This design was run with a modified .lib file in place of the original IHP SG13G2 PDK's. Gate delays, capacitances and power were changed (see the excerpt below), so these are not the results of the original IHP SG13G2. The PDK's .lef, .gds and wire RC files are unchanged.

[config.mk]
export PLATFORM = ihp-sg13g2
export DESIGN_NAME = l1_bus_arbiter_flat
export DESIGN_NICKNAME = d
export VERILOG_FILES = /design/src/rtl/l1_bus_arbiter_if.sv /design/src/rtl/l1_bus_arbiter.sv /design/src/flat_wrapper.sv
export SDC_FILE = /design/constraint.sdc
export NUM_CORES = 1
export LEC_CHECK = 0
export ABC_CLOCK_PERIOD_IN_PS = 2750
export BUFFER_PORTS_ARGS = -buffer_cell sg13g2_buf_2
export CORE_AREA = 17 17 492 495
export DETAILED_ROUTE_END_ITERATION = 8
export DIE_AREA = 0 0 509 512
export GPL_ROUTABILITY_DRIVEN = 0
export LIB_FILES = /design/modified/sg13g2_stdcell_typ_1p20V_25C.lib
export PLACE_DENSITY = 0.32
export SLEW_MARGIN = 20
export SYNTH_ARGS = -nofsm -noshare
export SYNTH_HDL_FRONTEND = slang
export SYNTH_SLANG_ARGS = --single-unit
[constraint.sdc]
create_clock -name clk -period 2.75 [get_ports clk]
set_input_delay 0.55 -clock clk [delete_from_list [all_inputs] [get_ports clk]]
set_output_delay 0.55 -clock clk [all_outputs]
set_load 0.05 [all_outputs]
[src/rtl/l1_bus_arbiter_if.sv]
`default_nettype none
// ============================================================================
// Module     : l1_bus_arbiter_if
// Description: Bundles the I-cache, D-cache and memory-side bus signals
//              handled by the L1 refill/writeback arbiter.
//              slave  : the arbiter's view (drives responses and commands)
//              master : the environment's view (caches + memory side)
// Revision   : 1.0 - initial release
// ============================================================================
interface l1_bus_arbiter_if #(
    parameter int LINE_W = 256,
    parameter int ADDR_W = 64
);
    // I-cache side
    logic [ADDR_W-1:0] b_addr_i;
    logic              b_rd_i;
    logic [LINE_W-1:0] b_data_i;
    logic              b_dv_i;
    // D-cache side
    logic [ADDR_W-1:0] b_addr_d;
    logic              b_rd_d;
    logic              b_wr_d;
    logic [LINE_W-1:0] b_wdata_d;
    logic [LINE_W-1:0] b_data_d;
    logic              b_dv_d;
    // memory side
    logic [ADDR_W-1:0] m_addr;
    logic              m_rd;
    logic              m_wr;
    logic [LINE_W-1:0] m_wdata;
    logic [LINE_W-1:0] m_rdata;
    logic              m_dv;
    // status
    logic              busy;

    modport slave (
        input  b_addr_i, b_rd_i,
        input  b_addr_d, b_rd_d, b_wr_d, b_wdata_d,
        input  m_rdata, m_dv,
        output b_data_i, b_dv_i,
        output b_data_d, b_dv_d,
        output m_addr, m_rd, m_wr, m_wdata,
        output busy
    );

    modport master (
        output b_addr_i, b_rd_i,
        output b_addr_d, b_rd_d, b_wr_d, b_wdata_d,
        output m_rdata, m_dv,
        input  b_data_i, b_dv_i,
        input  b_data_d, b_dv_d,
        input  m_addr, m_rd, m_wr, m_wdata,
        input  busy
    );
endinterface
`default_nettype wire

[src/rtl/l1_bus_arbiter.sv]
`default_nettype none
// ============================================================================
// Module     : l1_bus_arbiter
// Description: Round-robin arbiter sharing one L2/memory refill/writeback bus
//              between the L1 instruction and data caches of a hart. The
//              winning request's address, command and write line are
//              registered at grant; the memory completion pulse is routed back
//              to the owning cache only.
// Revision   : 1.0 - initial release
// ============================================================================
module l1_bus_arbiter #(
    parameter int LINE_W   = 256,
    parameter int ADDR_W   = 64,
    parameter int OFFS_LEN = 5
) (
    input  wire logic         clk,
    input  wire logic         rst_n,
    l1_bus_arbiter_if.slave   bus
);

    // ------------------------------------------------------------------
    // Constants
    // ------------------------------------------------------------------
    localparam logic [1:0] c_idle  = 2'd0;
    localparam logic [1:0] c_gnt_i = 2'd1;
    localparam logic [1:0] c_gnt_d = 2'd2;
    localparam logic [1:0] c_rel   = 2'd3;

    // Clears the line-offset bits so memory always sees a line-aligned address.
    localparam logic [ADDR_W-1:0] c_line_mask =
        {{(ADDR_W-OFFS_LEN){1'b1}}, {OFFS_LEN{1'b0}}};

    // ------------------------------------------------------------------
    // Declarations
    // ------------------------------------------------------------------
    logic [1:0]        r_state;
    logic [1:0]        w_next;
    logic              r_last_d;     // 1: D-cache was granted last
    logic [ADDR_W-1:0] r_m_addr;
    logic              r_m_rd;
    logic              r_m_wr;
    logic [LINE_W-1:0] r_m_wdata;

    logic              w_req_i;
    logic              w_req_d;
    logic              w_grant_i;
    logic              w_grant_d;
    logic              w_done;

    // ------------------------------------------------------------------
    // Request decode and round-robin grant selection
    // ------------------------------------------------------------------
    assign w_req_i = bus.b_rd_i;
    assign w_req_d = bus.b_rd_d | bus.b_wr_d;

    // On a tie the side that was not served last wins.
    assign w_grant_i = (r_state == c_idle) && w_req_i && (!w_req_d || r_last_d);
    assign w_grant_d = (r_state == c_idle) && w_req_d && (!w_req_i || !r_last_d);

    // Memory completion only counts while a grant is active.
    assign w_done = bus.m_dv && ((r_state == c_gnt_i) || (r_state == c_gnt_d));

    // ------------------------------------------------------------------
    // FSM state register
    // ------------------------------------------------------------------
    always_ff @(posedge clk) begin
        if (!rst_n) begin
            r_state <= c_idle;
        end else begin
            r_state <= w_next;
        end
    end

    // ------------------------------------------------------------------
    // FSM next-state logic
    // ------------------------------------------------------------------
    always_comb begin
        w_next = r_state;
        case (r_state)
            c_idle: begin
                if (w_grant_i) begin
                    w_next = c_gnt_i;
                end else if (w_grant_d) begin
                    w_next = c_gnt_d;
                end
            end
            c_gnt_i,
            c_gnt_d: begin
                if (bus.m_dv) begin
                    w_next = c_rel;
                end
            end
            // Dead cycle so the requester can drop its level request.
            c_rel:   w_next = c_idle;
            default: w_next = c_idle;
        endcase
    end

    // ------------------------------------------------------------------
    // FSM outputs: completion routing and busy, forced low in reset
    // ------------------------------------------------------------------
    always_comb begin
        bus.b_dv_i   = 1'b0;
        bus.b_dv_d   = 1'b0;
        bus.busy     = 1'b0;
        bus.b_data_i = '0;
        bus.b_data_d = '0;
        if (rst_n) begin
            bus.b_dv_i   = bus.m_dv && (r_state == c_gnt_i);
            bus.b_dv_d   = bus.m_dv && (r_state == c_gnt_d);
            bus.busy     = (r_state == c_gnt_i) || (r_state == c_gnt_d);
            // Read data is shared; only the side receiving dv consumes it.
            bus.b_data_i = bus.m_rdata;
            bus.b_data_d = bus.m_rdata;
        end
    end

    // ------------------------------------------------------------------
    // Command capture at grant, release on completion
    // ------------------------------------------------------------------
    always_ff @(posedge clk) begin
        if (!rst_n) begin
            r_last_d  <= 1'b1;
            r_m_addr  <= '0;
            r_m_rd    <= 1'b0;
            r_m_wr    <= 1'b0;
            r_m_wdata <= '0;
        end else if (w_grant_i) begin
            r_last_d  <= 1'b0;
            r_m_addr  <= bus.b_addr_i & c_line_mask;
            r_m_rd    <= 1'b1;
            r_m_wr    <= 1'b0;
        end else if (w_grant_d) begin
            // A simultaneous read and writeback resolves to the writeback.
            r_last_d  <= 1'b1;
            r_m_addr  <= bus.b_addr_d & c_line_mask;
            r_m_rd    <= bus.b_rd_d & ~bus.b_wr_d;
            r_m_wr    <= bus.b_wr_d;
            r_m_wdata <= bus.b_wdata_d;
        end else if (w_done) begin
            r_m_rd    <= 1'b0;
            r_m_wr    <= 1'b0;
        end
    end

    assign bus.m_addr  = r_m_addr;
    assign bus.m_rd    = r_m_rd;
    assign bus.m_wr    = r_m_wr;
    assign bus.m_wdata = r_m_wdata;

endmodule
`default_nettype wire
[src/flat_wrapper.sv]
// flat-port wrapper written by rule: the top's interface ports become plain ports
module l1_bus_arbiter_flat 
#(
    parameter int LINE_W   = 256,
    parameter int ADDR_W   = 64,
    parameter int OFFS_LEN = 5
)
  (clk, rst_n, bus_b_addr_i, bus_b_rd_i, bus_b_addr_d, bus_b_rd_d, bus_b_wr_d, bus_b_wdata_d, bus_m_rdata, bus_m_dv, bus_b_data_i, bus_b_dv_i, bus_b_data_d, bus_b_dv_d, bus_m_addr, bus_m_rd, bus_m_wr, bus_m_wdata, bus_busy);
  l1_bus_arbiter_if #(.LINE_W(LINE_W), .ADDR_W(ADDR_W)) bus_i ();
  input  wire logic clk;
  input  wire logic rst_n;
  input wire logic [$bits(bus_i.b_addr_i)-1:0] bus_b_addr_i;
  input wire logic [$bits(bus_i.b_rd_i)-1:0] bus_b_rd_i;
  input wire logic [$bits(bus_i.b_addr_d)-1:0] bus_b_addr_d;
  input wire logic [$bits(bus_i.b_rd_d)-1:0] bus_b_rd_d;
  input wire logic [$bits(bus_i.b_wr_d)-1:0] bus_b_wr_d;
  input wire logic [$bits(bus_i.b_wdata_d)-1:0] bus_b_wdata_d;
  input wire logic [$bits(bus_i.m_rdata)-1:0] bus_m_rdata;
  input wire logic [$bits(bus_i.m_dv)-1:0] bus_m_dv;
  output wire logic [$bits(bus_i.b_data_i)-1:0] bus_b_data_i;
  output wire logic [$bits(bus_i.b_dv_i)-1:0] bus_b_dv_i;
  output wire logic [$bits(bus_i.b_data_d)-1:0] bus_b_data_d;
  output wire logic [$bits(bus_i.b_dv_d)-1:0] bus_b_dv_d;
  output wire logic [$bits(bus_i.m_addr)-1:0] bus_m_addr;
  output wire logic [$bits(bus_i.m_rd)-1:0] bus_m_rd;
  output wire logic [$bits(bus_i.m_wr)-1:0] bus_m_wr;
  output wire logic [$bits(bus_i.m_wdata)-1:0] bus_m_wdata;
  output wire logic [$bits(bus_i.busy)-1:0] bus_busy;
  assign bus_i.b_addr_i = bus_b_addr_i;
  assign bus_i.b_rd_i = bus_b_rd_i;
  assign bus_i.b_addr_d = bus_b_addr_d;
  assign bus_i.b_rd_d = bus_b_rd_d;
  assign bus_i.b_wr_d = bus_b_wr_d;
  assign bus_i.b_wdata_d = bus_b_wdata_d;
  assign bus_i.m_rdata = bus_m_rdata;
  assign bus_i.m_dv = bus_m_dv;
  assign bus_b_data_i = bus_i.b_data_i;
  assign bus_b_dv_i = bus_i.b_dv_i;
  assign bus_b_data_d = bus_i.b_data_d;
  assign bus_b_dv_d = bus_i.b_dv_d;
  assign bus_m_addr = bus_i.m_addr;
  assign bus_m_rd = bus_i.m_rd;
  assign bus_m_wr = bus_i.m_wr;
  assign bus_m_wdata = bus_i.m_wdata;
  assign bus_busy = bus_i.busy;
  l1_bus_arbiter #(.LINE_W(LINE_W), .ADDR_W(ADDR_W), .OFFS_LEN(OFFS_LEN)) u_core (.clk(clk), .rst_n(rst_n), .bus(bus_i));
endmodule
[ihp-sg13g2_excerpts/config.mk]
# From ihp-sg13g2/config.mk (excerpt)
# The design's config.mk overrides what is set with ?=.
export DONT_USE_CELLS += \
sg13g2_lgcp_1 \
sg13g2_sighold \
sg13g2_slgcp_1 \
sg13g2_dfrbp_2
export IO_PLACER_V ?= Metal2
export IO_PLACER_H ?= Metal3
export MIN_ROUTING_LAYER    ?= Metal2
export MAX_ROUTING_LAYER    ?= Metal5
[ihp-sg13g2_excerpts/tech.lef]
# From ihp-sg13g2/lef/sg13g2_tech.lef (excerpt)
LAYER Metal1
  TYPE ROUTING ;
  DIRECTION HORIZONTAL ;
  PITCH 0.42 ;
  WIDTH 0.16 ;
END Metal1
LAYER Metal2
  TYPE ROUTING ;
  DIRECTION VERTICAL ;
  PITCH 0.48 ;
  WIDTH 0.20 ;
END Metal2
LAYER Metal3
  TYPE ROUTING ;
  DIRECTION HORIZONTAL ;
  PITCH 0.42 ;
  WIDTH 0.20 ;
END Metal3
LAYER Metal4
  TYPE ROUTING ;
  DIRECTION VERTICAL ;
  PITCH 0.48 ;
  WIDTH 0.20 ;
END Metal4
LAYER Metal5
  TYPE ROUTING ;
  DIRECTION HORIZONTAL ;
  PITCH 0.42 ;
  WIDTH 0.20 ;
END Metal5
# From ihp-sg13g2/lef/sg13g2_stdcell.lef (excerpt)
SITE CoreSite
  CLASS CORE ;
  SIZE 0.48 BY 3.78 ;
END CoreSite
[ihp-sg13g2_excerpts/setRC.tcl]
# From ihp-sg13g2/setRC.tcl (excerpt)
# Resistance in kohm and capacitance in pF, per um of wire. Final timing uses extracted values instead.
set_layer_rc -layer Metal2 -resistance 2.53519E-03 -capacitance 1.69121E-04
set_layer_rc -layer Metal3 -resistance 1.54329E-03 -capacitance 1.82832E-04
set_layer_rc -layer Metal4 -resistance 6.31424E-04 -capacitance 1.66454E-04
set_layer_rc -layer Metal5 -resistance 6.84051E-04 -capacitance 8.57431E-05
set_wire_rc -signal -resistance 2.07259E-03 -capacitance 1.73072E-04
set_wire_rc -clock -resistance 2.48603E-03 -capacitance 1.44812E-04
[ihp-sg13g2_excerpts/modified/cells.lib]
/* modified .lib (not the original values) */
/* Excerpt of the modified library that the flow read. It holds, for a selection of cell families,
   the type with the most total area after synthesis of run 1. Some cells of the worst setup path
   after layout of run 1 are included. Some of that path's arcs have their delay table, with only
   the index points near the path's slews and loads. Further tables are examples, with their first
   few index points only. Everything else is left out. */
/* /design/modified/sg13g2_stdcell_typ_1p20V_25C.lib (modified) */
library (sg13g2_stdcell_typ_1p20V_25C) {
  delay_model : table_lookup;
  capacitive_load_unit (1,pf);
  leakage_power_unit : "1pW";
  time_unit : "1ns";
  voltage_unit : "1V";
  nom_voltage : 1.2;
  power_lut_template (POWER_7x7ds1) {
    variable_1 : input_transition_time;
    variable_2 : total_output_net_capacitance;
  }
  lu_table_template (TIMING_DELAY_7x7ds1) {
    variable_1 : input_net_transition;
    variable_2 : total_output_net_capacitance;
  }
  power_lut_template (passive_POWER_7x1ds1) {
    variable_1 : input_transition_time;
  }
  cell (sg13g2_a21oi_1) {
    area : 9.072;
    cell_leakage_power : 119.056;
    pin (Y) {
      direction : "output";
      function : "!((A1*A2)+B1)";
      max_capacitance : 0.3;
      timing () {
        related_pin : "A1";
        timing_sense : negative_unate;
        timing_type : combinational;
        cell_rise (TIMING_DELAY_7x7ds1) {
          index_1 ("0.0186, 0.0966, 0.174");
          index_2 ("0.001, 0.0234");
          values ( \
            "0.041281, 0.157259", \
            "0.0639301, 0.185823", \
            "0.0763282, 0.209838" \
          );
        }
      }
    }
    pin (A1) {
      direction : "input";
      capacitance : 0.00379754;
    }
    pin (A2) {
      direction : "input";
      capacitance : 0.00384236;
    }
    pin (B1) {
      direction : "input";
      capacitance : 0.00362665;
    }
  }
  cell (sg13g2_and2_1) {
    area : 9.072;
    cell_leakage_power : 166.508;
    pin (X) {
      direction : "output";
      function : "(A*B)";
      max_capacitance : 0.3;
      timing () {
        related_pin : "A";
        timing_sense : positive_unate;
        timing_type : combinational;
        cell_rise (TIMING_DELAY_7x7ds1) {
          index_1 ("0.0186, 0.0966");
          index_2 ("0.001, 0.0234, 0.039");
          values ( \
            "0.0636456, 0.129679, 0.171634", \
            "0.0945477, 0.161515, 0.203397" \
          );
        }
      }
    }
    pin (A) {
      direction : "input";
      capacitance : 0.0033816;
    }
    pin (B) {
      direction : "input";
      capacitance : 0.00337304;
    }
  }
  cell (sg13g2_buf_1) {
    area : 7.2576;
    cell_leakage_power : 104.801;
    pin (X) {
      direction : "output";
      function : "A";
      max_capacitance : 0.3;
      timing () {
        related_pin : "A";
        timing_sense : positive_unate;
        timing_type : combinational;
        cell_rise (TIMING_DELAY_7x7ds1) {
          index_1 ("0.0966, 0.174, 0.3294, 0.6408");
          index_2 ("0.001, 0.0234, 0.039, 0.0648");
          values ( \
            "0.109526, 0.196981, 0.254595, 0.349391", \
            "0.137, 0.225428, 0.282933, 0.377888", \
            "0.175439, 0.267569, 0.324966, 0.419492", \
            "0.227114, 0.328691, 0.385594, 0.480001" \
          );
        }
      }
      internal_power () {
        related_pin : "A";
        rise_power (POWER_7x7ds1) {
          index_1 ("0.0186, 0.0966");
          index_2 ("0.001, 0.0234, 0.039");
          values ( \
            "0.00674302, 0.00722682, 0.00721439", \
            "0.0064228, 0.00681935, 0.00690997" \
          );
        }
      }
    }
    pin (A) {
      direction : "input";
      capacitance : 0.00248973;
    }
  }
  cell (sg13g2_buf_16) {
    area : 45.36;
    pin (X) {
      direction : "output";
      function : "A";
      max_capacitance : 4.8;
      timing () {
        related_pin : "A";
        timing_sense : positive_unate;
        timing_type : combinational;
        cell_rise (TIMING_DELAY_7x7ds1) {
          index_1 ("0.0186, 0.0966, 0.174, 0.3294");
          index_2 ("0.001, 0.3744");
          values ( \
            "0.0738799, 0.171523", \
            "0.123565, 0.222784", \
            "0.155794, 0.257675", \
            "0.202662, 0.310162" \
          );
        }
      }
    }
    pin (A) {
      direction : "input";
      capacitance : 0.0187549;
    }
  }
  cell (sg13g2_buf_2) {
    area : 9.072;
    pin (X) {
      direction : "output";
      function : "A";
      max_capacitance : 0.6;
      timing () {
        related_pin : "A";
        timing_sense : positive_unate;
        timing_type : combinational;
        cell_rise (TIMING_DELAY_7x7ds1) {
          index_1 ("0.0186, 0.0966");
          index_2 ("0.001, 0.0468, 0.078");
          values ( \
            "0.0740102, 0.166587, 0.224356", \
            "0.123431, 0.217434, 0.275141" \
          );
        }
      }
    }
    pin (A) {
      direction : "input";
      capacitance : 0.00288119;
    }
  }
  cell (sg13g2_buf_8) {
    area : 23.5872;
    pin (X) {
      direction : "output";
      function : "A";
      max_capacitance : 2.4;
      timing () {
        related_pin : "A";
        timing_sense : positive_unate;
        timing_type : combinational;
        cell_rise (TIMING_DELAY_7x7ds1) {
          index_1 ("0.0186, 0.0966");
          index_2 ("0.001, 0.1872, 0.312");
          values ( \
            "0.0737489, 0.169899, 0.227803", \
            "0.123656, 0.221357, 0.279065" \
          );
        }
      }
    }
    pin (A) {
      direction : "input";
      capacitance : 0.00942236;
    }
  }
  cell (sg13g2_dfrbpq_1) {
    area : 48.9888;
    cell_leakage_power : 479.885;
    pin (Q) {
      direction : "output";
      function : "IQ";
      max_capacitance : 0.3;
      timing () {
        related_pin : "CLK";
        timing_sense : non_unate;
        timing_type : rising_edge;
        cell_rise (TIMING_DELAY_7x7ds1) {
          index_1 ("0.0186, 0.0966");
          index_2 ("0.001, 0.0234");
          values ( \
            "0.12036, 0.170598", \
            "0.14929, 0.199971" \
          );
        }
      }
    }
    pin (CLK) {
      direction : "input";
      capacitance : 0.00310204;
      internal_power () {
        rise_power (passive_POWER_7x1ds1) {
          index_1 ("0.0186, 0.0966, 0.174");
          values ( \
            "0.0082851, 0.00799537, 0.00801517" \
          );
        }
      }
    }
    pin (D) {
      direction : "input";
      capacitance : 0.00158997;
    }
    pin (RESET_B) {
      direction : "input";
      capacitance : 0.00569706;
    }
    ff (IQ,IQN) {
      clear : "RESET_B'";
      clocked_on : "CLK";
      next_state : "D";
    }
  }
  cell (sg13g2_inv_1) {
    area : 5.4432;
    cell_leakage_power : 52.2927;
    pin (Y) {
      direction : "output";
      function : "!(A)";
      max_capacitance : 0.3;
      timing () {
        related_pin : "A";
        timing_sense : negative_unate;
        timing_type : combinational;
        cell_rise (TIMING_DELAY_7x7ds1) {
          index_1 ("0.0186, 0.0966");
          index_2 ("0.001, 0.0234, 0.039");
          values ( \
            "0.0158348, 0.0653706, 0.0986655", \
            "0.0306717, 0.0980818, 0.132703" \
          );
        }
      }
    }
    pin (A) {
      direction : "input";
      capacitance : 0.00372769;
    }
  }
  cell (sg13g2_nand2_1) {
    area : 7.2576;
    cell_leakage_power : 63.3716;
    pin (Y) {
      direction : "output";
      function : "!(A*B)";
      max_capacitance : 0.3;
      timing () {
        related_pin : "A";
        timing_sense : negative_unate;
        timing_type : combinational;
        cell_rise (TIMING_DELAY_7x7ds1) {
          index_1 ("0.0186, 0.0966");
          index_2 ("0.001, 0.0234");
          values ( \
            "0.0306693, 0.117261", \
            "0.0590026, 0.174843" \
          );
        }
      }
      internal_power () {
        related_pin : "B";
        rise_power (POWER_7x7ds1) {
          index_1 ("0.0186, 0.0966, 0.174");
          index_2 ("0.001, 0.0234");
          values ( \
            "0.00218669, 0.00235208", \
            "0.00201568, 0.00219948", \
            "0.0021461, 0.00213035" \
          );
        }
      }
    }
    pin (A) {
      direction : "input";
      capacitance : 0.00372285;
    }
    pin (B) {
      direction : "input";
      capacitance : 0.00384177;
    }
  }
  cell (sg13g2_nor2_1) {
    area : 7.2576;
    cell_leakage_power : 107.801;
    pin (Y) {
      direction : "output";
      function : "!(A+B)";
      max_capacitance : 0.3;
      timing () {
        related_pin : "A";
        timing_sense : negative_unate;
        timing_type : combinational;
        cell_rise (TIMING_DELAY_7x7ds1) {
          index_1 ("0.0186, 0.0966");
          index_2 ("0.001, 0.0234, 0.039");
          values ( \
            "0.0566297, 0.233438, 0.35464", \
            "0.0885743, 0.275454, 0.397063" \
          );
        }
      }
    }
    pin (A) {
      direction : "input";
      capacitance : 0.00282783;
    }
    pin (B) {
      direction : "input";
      capacitance : 0.00271473;
    }
  }
  cell (sg13g2_o21ai_1) {
    area : 9.072;
    cell_leakage_power : 141.837;
    pin (Y) {
      direction : "output";
      function : "!((A1+A2)*B1)";
      max_capacitance : 0.3;
      timing () {
        related_pin : "A1";
        timing_sense : negative_unate;
        timing_type : combinational;
        cell_rise (TIMING_DELAY_7x7ds1) {
          index_1 ("0.0186, 0.0966");
          index_2 ("0.001, 0.0234, 0.039");
          values ( \
            "0.0668415, 0.223627, 0.330984", \
            "0.0953483, 0.256032, 0.363672" \
          );
        }
      }
    }
    pin (A1) {
      direction : "input";
      capacitance : 0.00367499;
    }
    pin (A2) {
      direction : "input";
      capacitance : 0.00364125;
    }
    pin (B1) {
      direction : "input";
      capacitance : 0.0034985;
    }
  }
  cell (sg13g2_or2_1) {
    area : 9.072;
    cell_leakage_power : 113.746;
    pin (X) {
      direction : "output";
      function : "(A+B)";
      max_capacitance : 0.3;
      timing () {
        related_pin : "A";
        timing_sense : positive_unate;
        timing_type : combinational;
        cell_rise (TIMING_DELAY_7x7ds1) {
          index_1 ("0.0186, 0.0966");
          index_2 ("0.001, 0.0234");
          values ( \
            "0.0535484, 0.116224", \
            "0.0888539, 0.152027" \
          );
        }
      }
    }
    pin (A) {
      direction : "input";
      capacitance : 0.00219719;
    }
    pin (B) {
      direction : "input";
      capacitance : 0.00204444;
    }
  }
  cell (sg13g2_tiehi) {
    area : 7.2576;
    cell_leakage_power : 73.7439;
    pin (L_HI) {
      direction : "output";
      function : "1";
    }
  }
  cell (sg13g2_xor2_1) {
    area : 14.5152;
    cell_leakage_power : 195.906;
    pin (X) {
      direction : "output";
      function : "(A^B)";
      max_capacitance : 0.3;
      timing () {
        related_pin : "A";
        timing_sense : non_unate;
        timing_type : combinational;
        cell_rise (TIMING_DELAY_7x7ds1) {
          index_1 ("0.0186, 0.0966, 0.174");
          index_2 ("0.001, 0.0234, 0.039");
          values ( \
            "0.0610752, 0.198294, 0.292274", \
            "0.0908332, 0.232718, 0.327004", \
            "0.109044, 0.261695, 0.356771" \
          );
        }
      }
    }
    pin (A) {
      direction : "input";
      capacitance : 0.00683687;
    }
    pin (B) {
      direction : "input";
      capacitance : 0.00611138;
    }
  }
}
# results with the modified .lib
# Yosys cells after proc, flatten, opt, wreduce, memory -nomap -nowiden
# Index checks and enable logic that the tools add are counted.
[totals]
output_inout_bits = 837
ff_bits = 320
inputBits = 646
[classes]
n_eq_ne = 5
n_reduce_logical = 21
bitwise = 5
mux = 16
[ops]
columns = ["op", "n"]
rows = [
  ["256-bit two-way mux", 1],
  ["64-bit two-way mux", 2],
  ["1-bit two-way mux", 9],
  ["1-bit logical AND", 7],
  ["2-bit two-way mux", 3],
  ["2-bit case mux with 3 select lines", 1],
  ["2-bit == test, second input constant", 2],
  ["2-bit AND reduction", 2],
  ["2-bit nonzero test", 2],
  ["2-bit OR reduction", 2],
  ["1-bit zero test", 3],
  ["1-bit logical OR", 3],
  ["3-bit by 1-bit != test with 1-bit output, second input constant", 1],
  ["1-bit inverter", 3],
  ["3-bit nonzero test", 1],
  ["2-bit by 1-bit == test with 1-bit output, second input constant", 1],
  ["2-bit zero test", 1],
  ["2-bit != test, second input constant", 1],
  ["1-bit AND", 1],
  ["1-bit bitwise OR", 1],
]

# Depth between registers and ports, before layout
# Gate-level depths: netlist of run 1.
[logic_depth]
depth_word = 6
depth_mapped = 9
depth_no_buf = 4

# Worst setup path after synthesis of run 1
# No wires, ideal clock.
[synth_timing]
path_type = "input to output"
startpoint = "in rst_n"
endpoint = "out bus_b_data_i[155]"
required_time_ns = 2.200
arrival_time_ns = 1.794
path_buffers = 5
path_stages = 6
slack_ns = 0.406
cell_sequence = "buf_1 > buf_2 > buf_2 > buf_1 > and2_1 > buf_1"
[synth_via]
elab_chain_cells = 1
[synth_rtl]
columns = ["element", "line", "text"]
rows = [
  ["start: declaration", "flat_wrapper.sv:11", "input wire logic rst_n;"],
  ["256-bit two-way mux", "n/a", ""],
  ["end: declaration", "flat_wrapper.sv:20", "output wire logic [$bits(bus_i.b_data_i)-1:0] bus_b_data_i;"],
]
# No other way between the ends.

# Worst setup path after layout of run 1
[layout_timing]
startpoint = "in rst_n"
endpoint = "out bus_b_data_d[77]"
[layout_via]
elab_chain_cells = 1
[layout_rtl]
columns = ["element", "line", "text"]
rows = [
  ["256-bit two-way mux", "l1_bus_arbiter.sv:108", "if (rst_n) begin"],
  ["end: declaration", "flat_wrapper.sv:22", "output wire logic [$bits(bus_i.b_data_d)-1:0] bus_b_data_d;"],
]
# No other way between the ends.

# Use of the excerpt's cells after synthesis of run 1
[synth_cells_by_type]
columns = ["lib_cell", "n", "total_area_um2"]
rows = [
  ["dfrbpq_1", 320, 15676.4],
  ["nand2_1", 576, 4180.4],
  ["buf_1", 337, 2445.8],
  ["and2_1", 259, 2349.6],
  ["a21oi_1", 258, 2340.6],
  ["buf_8", 27, 636.9],
  ["inv_1", 64, 348.4],
  ["buf_2", 17, 154.2],
  ["buf_16", 2, 90.7],
  ["o21ai_1", 7, 63.5],
  ["nor2_1", 5, 36.3],
  ["or2_1", 2, 18.1],
  ["xor2_1", 1, 14.5],
  ["tiehi", 1, 7.3],
  ["types not in the excerpt (9)", 164, 2126.1],
  ["total", 2040, 30488.8],
]

# Worst setup path after layout of run 1, arc by arc
# Extracted parasitics: loads include the wires, and delays are computed at the effective capacitance, not at the whole load.
[layout_path_start]
path_type = "input to output"
port_arrival_ns = 0.5500
[layout_arcs]
columns = ["lib_cell", "arc", "edge_in_out", "wire_delay_in_ns", "input_slew_ns", "load_pF", "cell_delay_ns"]
rows = [
  ["buf_2", "A->X", "rise->rise", 0.0000, 0.0001, 0.0480, 0.1552],
  ["buf_16", "A->X", "rise->rise", 0.0028, 0.1378, 0.1158, 0.1657],
  ["buf_8", "A->X", "rise->rise", 0.0157, 0.0669, 0.0146, 0.1117],
  ["buf_2", "A->X", "rise->rise", 0.0001, 0.0303, 0.0450, 0.1700],
  ["buf_1", "A->X", "rise->rise", 0.0011, 0.1322, 0.0415, 0.2765],
  ["buf_1", "A->X", "rise->rise", 0.0004, 0.2303, 0.0081, 0.1794],
  ["and2_1", "A->X", "rise->rise", 0.0000, 0.0634, 0.0213, 0.1416],
  ["buf_2", "A->X", "rise->rise", 0.0001, 0.0928, 0.0669, 0.2503],
]
[layout_path_end]
arrival_time_ns = 2.0239
required_time_ns = 2.2000
slack_ns = 0.1761

# results with the modified .lib
==> results of run 1 <==
-- cell type report --
cell class,count,share of cell area (%)
tie cells,325,4.94
flip-flops and latches,320,32.8
repair buffers,1759,33.8
multi-input cells,1235,22.2
clock buffers,60,5.55
inverters,64,0.729
-- power breakdown --
group,internal [mW],switching (mW)
Combinational,1.28,2.91
Sequential,5.14,0.171
Clock,3.62,1.80
Total,10.0,4.89
-- metal layers --
layer,wire [um],up-vias
Metal1,-,9712
Metal2,96200,9666
Metal3,104000,354
Metal4,3340,122
Metal5,3390,-
-- cell families (layout without fill, tap and decap cells) --
family                    Yosys count  in the layout  share of synthesized area, %
and+or+nand+nor                   849            849                          21.8
buffers and inverters             483           1883                          13.8
AOI/OAI and AO/OA                 385            385                          12.9
DFF                               320            320                          51.4
other                               2            325                        0.0476
xor gates and xnor gates            1              1                        0.0476
-- placed cells by master, fill, tap and decap left out --
cell and instances:
buf_4 11, or2_1 2, dfrbpq_1 320, xor2_1 1, nor3_2 1, inv_1 64, and2_1 259, buf_16 62
buf_1 207, buf_2 1515, nand2_1 576, a21o_1 1, nor2_1 5, a22oi_1 59, tielo 5, o21ai_1 7
a21oi_1 258, nor3_1 2, nand4_1 1, nand3_1 3, tiehi 320, a221oi_1 60, buf_8 24
-- state kept, by name, summed over array words and instances, names as in the netlist --
name	flops
u_core.bus.m_rd	1
u_core.r_state	2
u_core.r_last_d	1
u_core.bus.m_wr	1
u_core.bus.m_wdata	256
u_core.bus.m_addr	59
-- worst paths after layout --
kind                                        startpoint                endpoint  slack (ns)
worst max-delay path                             rst_n        bus_b_data_d[77]        0.18
worst min-delay path            u_core.bus.m_wdata[78]  u_core.bus.m_wdata[78]        0.26
worst max register to register       u_core.r_state[1]    u_core.bus.m_addr[9]        0.66
worst min register to register  u_core.bus.m_wdata[78]  u_core.bus.m_wdata[78]        0.26
-- tightest hold or removal path, cell delays in order, from the launching register on --
cell,delay [ns]
dfrbpq_1,0.14
nand2_1,0.05
a21oi_1,0.05
-- through the flow --
stage / instances / hold slack (ns) / setup WS (ns)
floorplan: 2363 / 0.323 / 0.406
global placement: 3701 / 0.253 / 0.0963
detailed placement: 3703 / 0.256 / 0.0322
CTS: 3763 / 0.147 / 0.0257
global route: 3763 / 0.102 / 0.101
finish: 3763 / 0.261 / 0.176
==> out/metrics.yaml, run 1 <==
status: "finished clean"
slowest_delay_ns: 0.28
clk_latency_ns: 0.45
rr_worst_depth: 7
io_buffers: 1467
hold_violations: 0
cp_slowest_cell: "buf_1"
grt_pass1_wl_um: 256000
crit_family: "buffers and inverters"
path_cells: "buf_2 > buf_16 > buf_8 > buf_2 > buf_1 > buf_1 > and2_1 > buf_2"
synth_common_cells: "576 x nand2_1, 337 x buf_1, 320 x dfrbpq_1"
skew_ns: 0.0250
p_per_area_nw_per_um2: 313
die-area_sq_um: 261000
register_area_sq_um: 15700
metal2_usage_pct: 20.7
ant_nets: 0
top_usage_layer: "Metal2"
drt_iter0_drc: 1142
critPathLaunchType: "input pin"
grt_max_degree: 9
cp.arrival_ns: 2.02
num_tap_cells: 0
max-vdd-ir-drop_uv: 7520
dr.pass1.iters: 4
vias_per_cell: 5.28
wl_per_cell_um: 54.9
maxCapViolCount: 0
io_pins: 1483
drive_gt1_share_pct: 42.9
nets: 4401
cts-hold-fix-buffers: 0
cts_root_buf: "buf_16"
fin_area_sq_um: 47800
syn_inst: 2040
cts_resized: 0
cp.required_ns: 2.20
grt_setup_unrepaired: "no"
fmax_mhz: 389
cp_max_fo: 8
n_antenna_cell: 0
ys_seq_elements: 320
multi_input_area_sq_um: 10600
min_period_over_period_pct: 93.6
yosys.cell_types.count: 23
tns_ns: 0
yosys.area.top_type: "dfrbpq_1"
dp_hpwl_um: 188000
cts_setup_buffers: 0
vias: 19900
clk_pin_slew_ns: 0.04
worst-path-buf-inv: 7
drv_fanout: 0
yosysMostFrequentCell: "nand2_1"
synth_area_sq_um: 30500
dieWidth_um: 509
fin_crit_ns: 2.57
path_depth: 8
clock_path_buffers: 3
initial_core_util_pct: 13.6
grt_overflow: 0
die_h_um: 512
h-tree-depth: 3
num_rows: 125
use_metal4_pct: 0.183
cts_made_buffers: 50
nFillCells: 16400
cpMostUsedCell: "buf_2"
grt_util_all_layers_pct: 9.79
grt_use_metal3_pct: 17.8
utilization_pct: 21.3
cts_tree: "built"
end_kind: "primary output"
wl_um: 207000
worstMarginPinSlew_ns: 0.840
grt_antenna_before_repair: 5
synth-seq-area-share_pct: 51.4
syn_area_per_cell_sq_um: 14.9
yosysWarnings: 1
placed_area_sq_um: 45100
synth_top_area_share_pct: 51.4
path_class: "in -> out"
core-area_sq_um: 224000
drv_slew: 0
first_global_vias: 21000
synth_flop_cell: "dfrbpq_1"
area_growth_pct: 56.7
total_power_mw: 14.9
clock_sinks: 320
hold_class: "reg -> reg"
whs_path_depth: 2
finalSetupViolations: 0
drc: 0
max_slew_margin_pct: 66.5
p_leak_nw: 14000
netlist_top_cells_area: "dfrbpq_1 51%, nand2_1 14%, buf_1 8.0%, and2_1 7.7%, a21oi_1 7.7%"
(Power assumes the default switching activity.)
==> inputs of run 2 (changes only) <==
--- a/config.mk
+++ b/config.mk
@@ -7,12 +7,14 @@
 export LEC_CHECK = 0
 export ABC_CLOCK_PERIOD_IN_PS = 2750
 export BUFFER_PORTS_ARGS = -buffer_cell sg13g2_buf_2
+export CAP_MARGIN = 20
 export CORE_AREA = 17 17 492 495
 export DETAILED_ROUTE_END_ITERATION = 8
 export DIE_AREA = 0 0 509 512
 export GPL_ROUTABILITY_DRIVEN = 0
 export LIB_FILES = /design/modified/sg13g2_stdcell_typ_1p20V_25C.lib
 export PLACE_DENSITY = 0.32
+export SETUP_SLACK_MARGIN = 0.4
 export SLEW_MARGIN = 20
 export SYNTH_ARGS = -nofsm -noshare
 export SYNTH_HDL_FRONTEND = slang
# results with the modified .lib
==> run 2 against run 1 <==
Total power increased by 0.52%. Die area unchanged. Utilization rose by 0.43 points. Critical path type unchanged. Via count is essentially flat.
==> out/metrics.yaml, run 2 (synthesis results as in run 1) <==
status: "finished clean"  # unchanged
area_growth_pct: 59.9  # was 56.7%
vias: 19800  # was 19900
cp_max_fo: 7  # was 8
grt_overflow: 0  # unchanged
drc: 0  # unchanged
h-tree-depth: 3  # unchanged
path_class: "in -> out"  # unchanged
p_per_area_nw_per_um2: 308  # was 313 nW/um^2
grt_util_all_layers_pct: 9.81  # was 9.79%
max-vdd-ir-drop_uv: 7390  # was 7520 uV
cpMostUsedCell: "buf_2"  # unchanged
clock_sinks: 320  # unchanged
dieWidth_um: 509  # unchanged
end_kind: "primary output"  # unchanged
die-area_sq_um: 261000  # unchanged
largest_reg_flops: 256  # unchanged
rr_worst_depth: 7  # unchanged
drv_fanout: 0  # unchanged
cts_made_buffers: 50  # unchanged
clock_path_buffers: 3  # unchanged
hold_violations: 0  # unchanged
dp.cells: 3703  # unchanged
finalSetupViolations: 0  # unchanged
cp.required_ns: 2.20  # about the same
placed_area_sq_um: 45100  # unchanged
p_leak_nw: 14000  # about the same
initial_core_util_pct: 13.6  # unchanged
skew_ns: 0.0239  # was 0.0250 ns
vias_per_cell: 5.27  # was 5.28
first_global_vias: 21000  # about the same
tns_ns: 0  # unchanged
dp_hpwl_um: 188000  # unchanged
die_h_um: 512  # unchanged
grt_pass1_wl_um: 257000  # was 256000 um
num_rows: 125  # unchanged
r2r-end: "u_core.bus.m_addr[9]"  # unchanged
worst-path-buf-inv: 5  # was 7
wl_um: 207000  # about the same
nFillCells: 16300  # was 16400
path_cells: "buf_4 > buf_16 > buf_1 > buf_2 > and2_1 > buf_2"  # was buf_2 > buf_16 > buf_8 > buf_2 > buf_1 > buf_1 > and2_1 > buf_2
mostFrequentLayoutCells: "1414 x buf_2, 576 x nand2_1, 320 x dfrbpq_1, 320 x tiehi, 258 x a21oi_1"  # was 1515 x buf_2, 576 x nand2_1, 320 x dfrbpq_1, 320 x tiehi, 259 x and2_1
num_tap_cells: 0  # unchanged
min_to: "u_core.bus.m_wdata[78]"  # unchanged
grt_antenna_before_repair: 5  # unchanged
min_period_over_period_pct: 83.7  # was 93.6%
maxCapViolCount: 0  # unchanged
fin_crit_ns: 2.30  # was 2.57 ns
finalNonFillerCells: 3765  # was 3763
hp-start: "u_core.bus.m_wdata[78]"  # unchanged
fin_area_sq_um: 48700  # was 47800 sq um
slowest_delay_ns: 0.31  # was 0.28 ns
grt_max_degree: 9  # unchanged
ant_nets: 0  # unchanged
max_slew_margin_pct: 86.2  # was 66.5%
clk_latency_ns: 0.45  # about the same
drv_slew: 0  # unchanged
io_buffers: 1467  # unchanged
core-area_sq_um: 224000  # unchanged
worst_hold_slack_ns: 0.261  # about the same
reg2reg_from: "u_core.r_state[1]"  # unchanged
fmax_mhz: 435  # was 389 MHz
n_antenna_cell: 0  # unchanged
whs_path_depth: 2  # unchanged
wl_per_cell_um: 55.0  # was 54.9 um
hold_class: "reg -> reg"  # unchanged
worstMarginPinSlew_ns: 0.346  # was 0.840 ns
drt_iter0_drc: 1223  # was 1142
cts_tree: "built"  # unchanged
total_power_mw: 15.0  # was 14.9 mW
grt_setup_unrepaired: "yes"  # was no
layout_commonest_cell: "buf_2"  # unchanged
clk_pin_slew_ns: 0.04  # about the same
nets: 4403  # was 4401
cp.arrival_ns: 1.75  # was 2.02 ns
cts_root_buf: "buf_16"  # unchanged
dr.pass1.iters: 4  # unchanged
io_pins: 1483  # unchanged
cp_slowest_cell: "buf_2"  # was buf_1
drive_gt1_share_pct: 43.6  # was 42.9%
critPathLaunchType: "input pin"  # unchanged
rrSetupSlack_ns: 0.67  # was 0.66 ns
crit_family: "buffers and inverters"  # unchanged
[run 2: changes by cell type in the layout (fill, tap and decap cells not counted)]
cell,change
buf_2,-101
buf_4,+78
buf_8,+33
and2_1,-20
and2_2,+20
buf_1,-8
[run 2: stage by stage]
stage,setup slack (ns),utilization (%)
after global routing,0.362,21.7
final,0.450,21.7
after CTS,0.386,21.6
after detailed placement,0.0322,20.1
after global placement,0.0963,20.1
after floorplan,0.406,-
[run 2: worst min-delay path: stages, from the launching register on]
cell and delay [ns]:
dfrbpq_1 0.14, nand2_1 0.05, a21oi_1 0.05
[run 2: layer usage]
metal,global-route usage (%),routed length [um],vias to the layer above
Metal5,0.584,3670,-
Metal4,0.168,3230,92
Metal3,17.8,103000,407
Metal2,20.8,96500,9622
Metal1,-,-,9722
[run 2: what timing repair did]
item | in CTS | in global routing
hold endpoints to repair | 0 | 0
hold buffers | 0 | 0
gates cloned | 0 | 0
endpoints found under the setup margin | 244 | 202
resized for setup | 110 | 64
pin swaps | 0 | 2
setup buffers | 0 | 2
[run 2: worst max-delay path by stage]
stage	start	end	slack, ns	cells past startpoint
floorplan	rst_n	bus_b_data_i[155]	0.41	6
global placement	bus_b_rd_i	u_core.bus.m_wdata[84]	0.1	8
detailed placement	bus_b_rd_i	u_core.bus.m_wdata[80]	0.03	8
CTS	rst_n	bus_b_data_d[13]	0.39	8
global route	rst_n	bus_b_data_d[92]	0.36	7
finish	rst_n	bus_b_data_i[35]	0.45	6
[run 2: area by class of cell]
type | count | area (sq um) | share of cell area, %
Sequential cell | 320 | 15700 | 32.2
Multi-Input combinational cell | 1235 | 10600 | 21.8
Clock buffer | 60 | 2650 | 5.43
Timing Repair Buffer | 1761 | 17100 | 35.0
Inverter | 64 | 348 | 0.715
Tie cell | 325 | 2360 | 4.84
[run 2: where the power goes]
group / switching [mW] / internal, mW
clock network: 1.80 / 3.62
registers: 0.171 / 5.14
logic: 2.92 / 1.35
total: 4.89 / 10.1
==> inputs of run 3 (changes only) <==
--- a/config.mk
+++ b/config.mk
@@ -5,12 +5,13 @@
 export SDC_FILE = /design/constraint.sdc
 export NUM_CORES = 1
 export LEC_CHECK = 0
-export ABC_CLOCK_PERIOD_IN_PS = 2750
+export ABC_AREA = 1
+export ABC_CLOCK_PERIOD_IN_PS = 2400
 export BUFFER_PORTS_ARGS = -buffer_cell sg13g2_buf_2
 export CAP_MARGIN = 20
-export CORE_AREA = 17 17 492 495
+export CORE_AREA = 17 17 496 499
 export DETAILED_ROUTE_END_ITERATION = 8
-export DIE_AREA = 0 0 509 512
+export DIE_AREA = 0 0 513 516
 export GPL_ROUTABILITY_DRIVEN = 0
 export LIB_FILES = /design/modified/sg13g2_stdcell_typ_1p20V_25C.lib
 export PLACE_DENSITY = 0.32
==> constraint.sdc (replaced) <==
create_clock -name clk -period 2.4 [get_ports clk]
set_input_delay 0.48 -clock clk [delete_from_list [all_inputs] [get_ports clk]]
set_output_delay 0.48 -clock clk [all_outputs]
set_load 0.05 [all_outputs]
# results with the modified .lib
==> run 3 against run 2 <==
Largest cell class unchanged. Largest power group is now combinational logic. Non-clock buffer count fell by 1. Hold slack lost 0.040 ns. Design area is 3.0% higher. First-iteration DRC count shrank 19%. Global-route usage is 0.64 points lower. Register-to-register slack worse by 0.04 ns. Wire length is 4.8% lower.
==> out/metrics.yaml, run 3 <==
status: "finished clean"  # unchanged
cp_slowest_cell: "buf_2"  # unchanged
h-tree-depth: 3  # unchanged
drive_gt1_share_pct: 46.7  # was 43.6%
wl_per_cell_um: 49.9  # was 55.0 um
largest_reg_flops: 256  # unchanged
grt_max_degree: 9  # unchanged
cp.required_ns: 1.92  # was 2.20 ns
min_to: "u_core.bus.m_wdata[134]"  # was u_core.bus.m_wdata[78]
cts_tree: "built"  # unchanged
finalSetupViolations: 0  # unchanged
synth_top_area_share_pct: 50.5  # was 51.4%
layout_commonest_cell: "buf_2"  # unchanged
nets: 4582  # was 4403
core-area_sq_um: 230000  # was 224000 sq um
slowest_delay_ns: 0.25  # was 0.31 ns
grt_antenna_before_repair: 1  # was 5
die_h_um: 516  # was 512 um
skew_ns: 0.00706  # was 0.0239 ns
drv_fanout: 0  # unchanged
maxCapViolCount: 0  # unchanged
yosysWarnings: 1  # unchanged
total_power_mw: 23.6  # was 15.0 mW
first_global_vias: 21300  # was 21000
worst_hold_slack_ns: 0.221  # was 0.261 ns
hold_class: "in -> reg"  # was reg -> reg
io_buffers: 1467  # unchanged
path_cells: "buf_16 > buf_16 > buf_2 > buf_2 > and2_2 > buf_2"  # was buf_4 > buf_16 > buf_1 > buf_2 > and2_1 > buf_2
multi_input_area_sq_um: 10200  # was 10600 sq um
path_class: "in -> out"  # unchanged
clock_sinks: 320  # unchanged
hp-start: "bus_b_wdata_d[134]"  # was u_core.bus.m_wdata[78]
clk_pin_slew_ns: 0.04  # about the same
yosysMostFrequentCell: "inv_1"  # was nand2_1
n_antenna_cell: 0  # unchanged
rr_worst_depth: 8  # was 7
dp_hpwl_um: 179000  # was 188000 um
fmax_mhz: 515
initial_core_util_pct: 13.5  # was 13.6%
p_per_area_nw_per_um2: 469  # was 308 nW/um^2
reg2reg_from: "u_core.r_state[1]"  # unchanged
rrSetupSlack_ns: 0.63  # was 0.67 ns
p_leak_nw: 14300  # was 14000 nW
mostFrequentLayoutCells: "1398 x buf_2, 383 x inv_1, 325 x a21oi_1, 320 x dfrbpq_1, 320 x tiehi"  # was 1414 x buf_2, 576 x nand2_1, 320 x dfrbpq_1, 320 x tiehi, 258 x a21oi_1
synth_area_sq_um: 31000  # was 30500 sq um
io_pins: 1483  # unchanged
cpMostUsedCell: "buf_2"  # unchanged
cts-hold-fix-buffers: 0  # unchanged
die-area_sq_um: 265000  # was 261000 sq um
vias_per_cell: 5.04  # was 5.27
max_slew_margin_pct: 86.5  # was 86.2%
drc: 0  # unchanged
yosys.area.top_type: "dfrbpq_1"  # unchanged
clock_path_buffers: 3  # unchanged
synth_flop_cell: "dfrbpq_1"  # unchanged
ant_nets: 0  # unchanged
nFillCells: 16700  # was 16300
syn_inst: 2216  # was 2040
max-vdd-ir-drop_uv: 4910  # was 7390 uV
clk_latency_ns: 0.43  # was 0.45 ns
cp_max_fo: 8  # was 7
ys_seq_elements: 320  # unchanged
whs_path_depth: 3  # was 2
num_rows: 127  # was 125
fin_crit_ns: 1.94
vias: 19900  # was 19800
num_tap_cells: 0  # unchanged
cts_made_buffers: 50  # unchanged
yosys.cell_types.count: 22  # was 23
dr.pass1.iters: 5  # was 4
grt_util_all_layers_pct: 9.17  # was 9.81%
cp.arrival_ns: 1.46  # was 1.75 ns
grt_pass1_wl_um: 244000  # was 257000 um
worstMarginPinSlew_ns: 0.339  # was 0.346 ns
dieWidth_um: 513  # was 509 um
synth_common_cells: "383 x inv_1, 353 x buf_1, 325 x a21oi_1"  # was 576 x nand2_1, 337 x buf_1, 320 x dfrbpq_1
syn_area_per_cell_sq_um: 14.0  # was 14.9 sq um
end_kind: "primary output"  # unchanged
min_period_over_period_pct: 81.0
synth-seq-area-share_pct: 50.5  # was 51.4%
drv_slew: 0  # unchanged
hold_violations: 0  # unchanged
critPathLaunchType: "input pin"  # unchanged
wl_um: 197000  # was 207000 um
drt_iter0_drc: 989  # was 1223
register_area_sq_um: 15700  # unchanged
cts_root_buf: "buf_16"  # unchanged
grt_setup_unrepaired: "yes"  # unchanged
area_growth_pct: 61.8  # was 59.9%
r2r-end: "u_core.bus.m_wdata[22]"  # was u_core.bus.m_addr[9]
grt_overflow: 0  # unchanged
netlist_top_cells_area: "dfrbpq_1 51%, a21oi_1 9.5%, buf_1 8.3%, o21ai_1 7.5%, and2_1 7.5%"  # was dfrbpq_1 51%, nand2_1 14%, buf_1 8.0%, and2_1 7.7%, a21oi_1 7.7%
==> run 3: final cells by class <==
type | count | area share [%]
clock buffers | 60 | 5.28
inverters | 383 | 4.15
multi-input cells | 1096 | 20.2
flip-flops and latches | 320 | 31.2
tie cells | 325 | 4.70
repair buffers | 1760 | 34.4
==> run 3: worst max-delay path by stage <==
stage | from | endpoint | slack (ns) | cells after the start
after global routing | rst_n | bus_b_data_i[166] | 0.38 | 8
after CTS | rst_n | bus_b_data_d[85] | 0.38 | 7
after floorplan | rst_n | bus_b_dv_d | 0.1 | 4
after detailed placement | rst_n | bus_b_data_i[13] | -0.25 | 8
final | rst_n | bus_b_data_d[23] | 0.46 | 6
after global placement | rst_n | u_core.bus.m_wdata[87] | 0.11 | 8
==> run 3: report_power, final <==
group	internal (mW)	switching, mW
combinational	2.97	6.84
sequential	7.00	0.593
clock	4.15	2.00
total	14.1	9.43
==> run 3: kinds of logic (layout without fill, tap and decap cells) <==
| kind of cell | after synthesis | count (layout) | share of synthesized area, % |
|---|---|---|---|
| AOI/OAI and AO/OA | 584 | 584 | 17.1 |
| xor gates and xnor gates | 1 | 1 | 0.0468 |
| buffers and inverters | 798 | 2203 | 18.1 |
| DFF | 320 | 320 | 50.5 |
| other | 2 | 325 | 0.0468 |
| and+or+nand+nor | 511 | 511 | 14.2 |
==> run 3: through the flow <==
step	std cells	TNS (ns)	cell area, sq um	worst slack, ns	utilization (%)
after floorplan	2539	0	35600	0.0984	-
after global placement	3879	0	46300	0.105	20.2
after detailed placement	3883	-4.43	46400	-0.246	20.2
after CTS	3944	0	50000	0.385	21.8
after global routing	3944	0	50200	0.384	21.9
final	3944	0	50200	0.457	21.9
==> run 3: timing repair <==
action / 4_1_cts / 5_1_grt
setup buffers: 1 / 0
cloned: 0 / 0
pin swaps: 1 / 2
resized for setup: 146 / 34
setup endpoints to repair: 468 / 102
==> run 3: worst max-delay path: cells and delay by family <==
kind	cells	cell delay (ns)
AND/OR/NAND/NOR	1	0.15
buffers and inverters	5	0.81
==> run 3: layer usage <==
layer	track usage [%]	wire length [um]	vias up
Metal1	-	-	10100
Metal2	18.9	90900	9480
Metal3	17.5	102000	310
Metal4	0.270	3460	24
Metal5	0	461	-
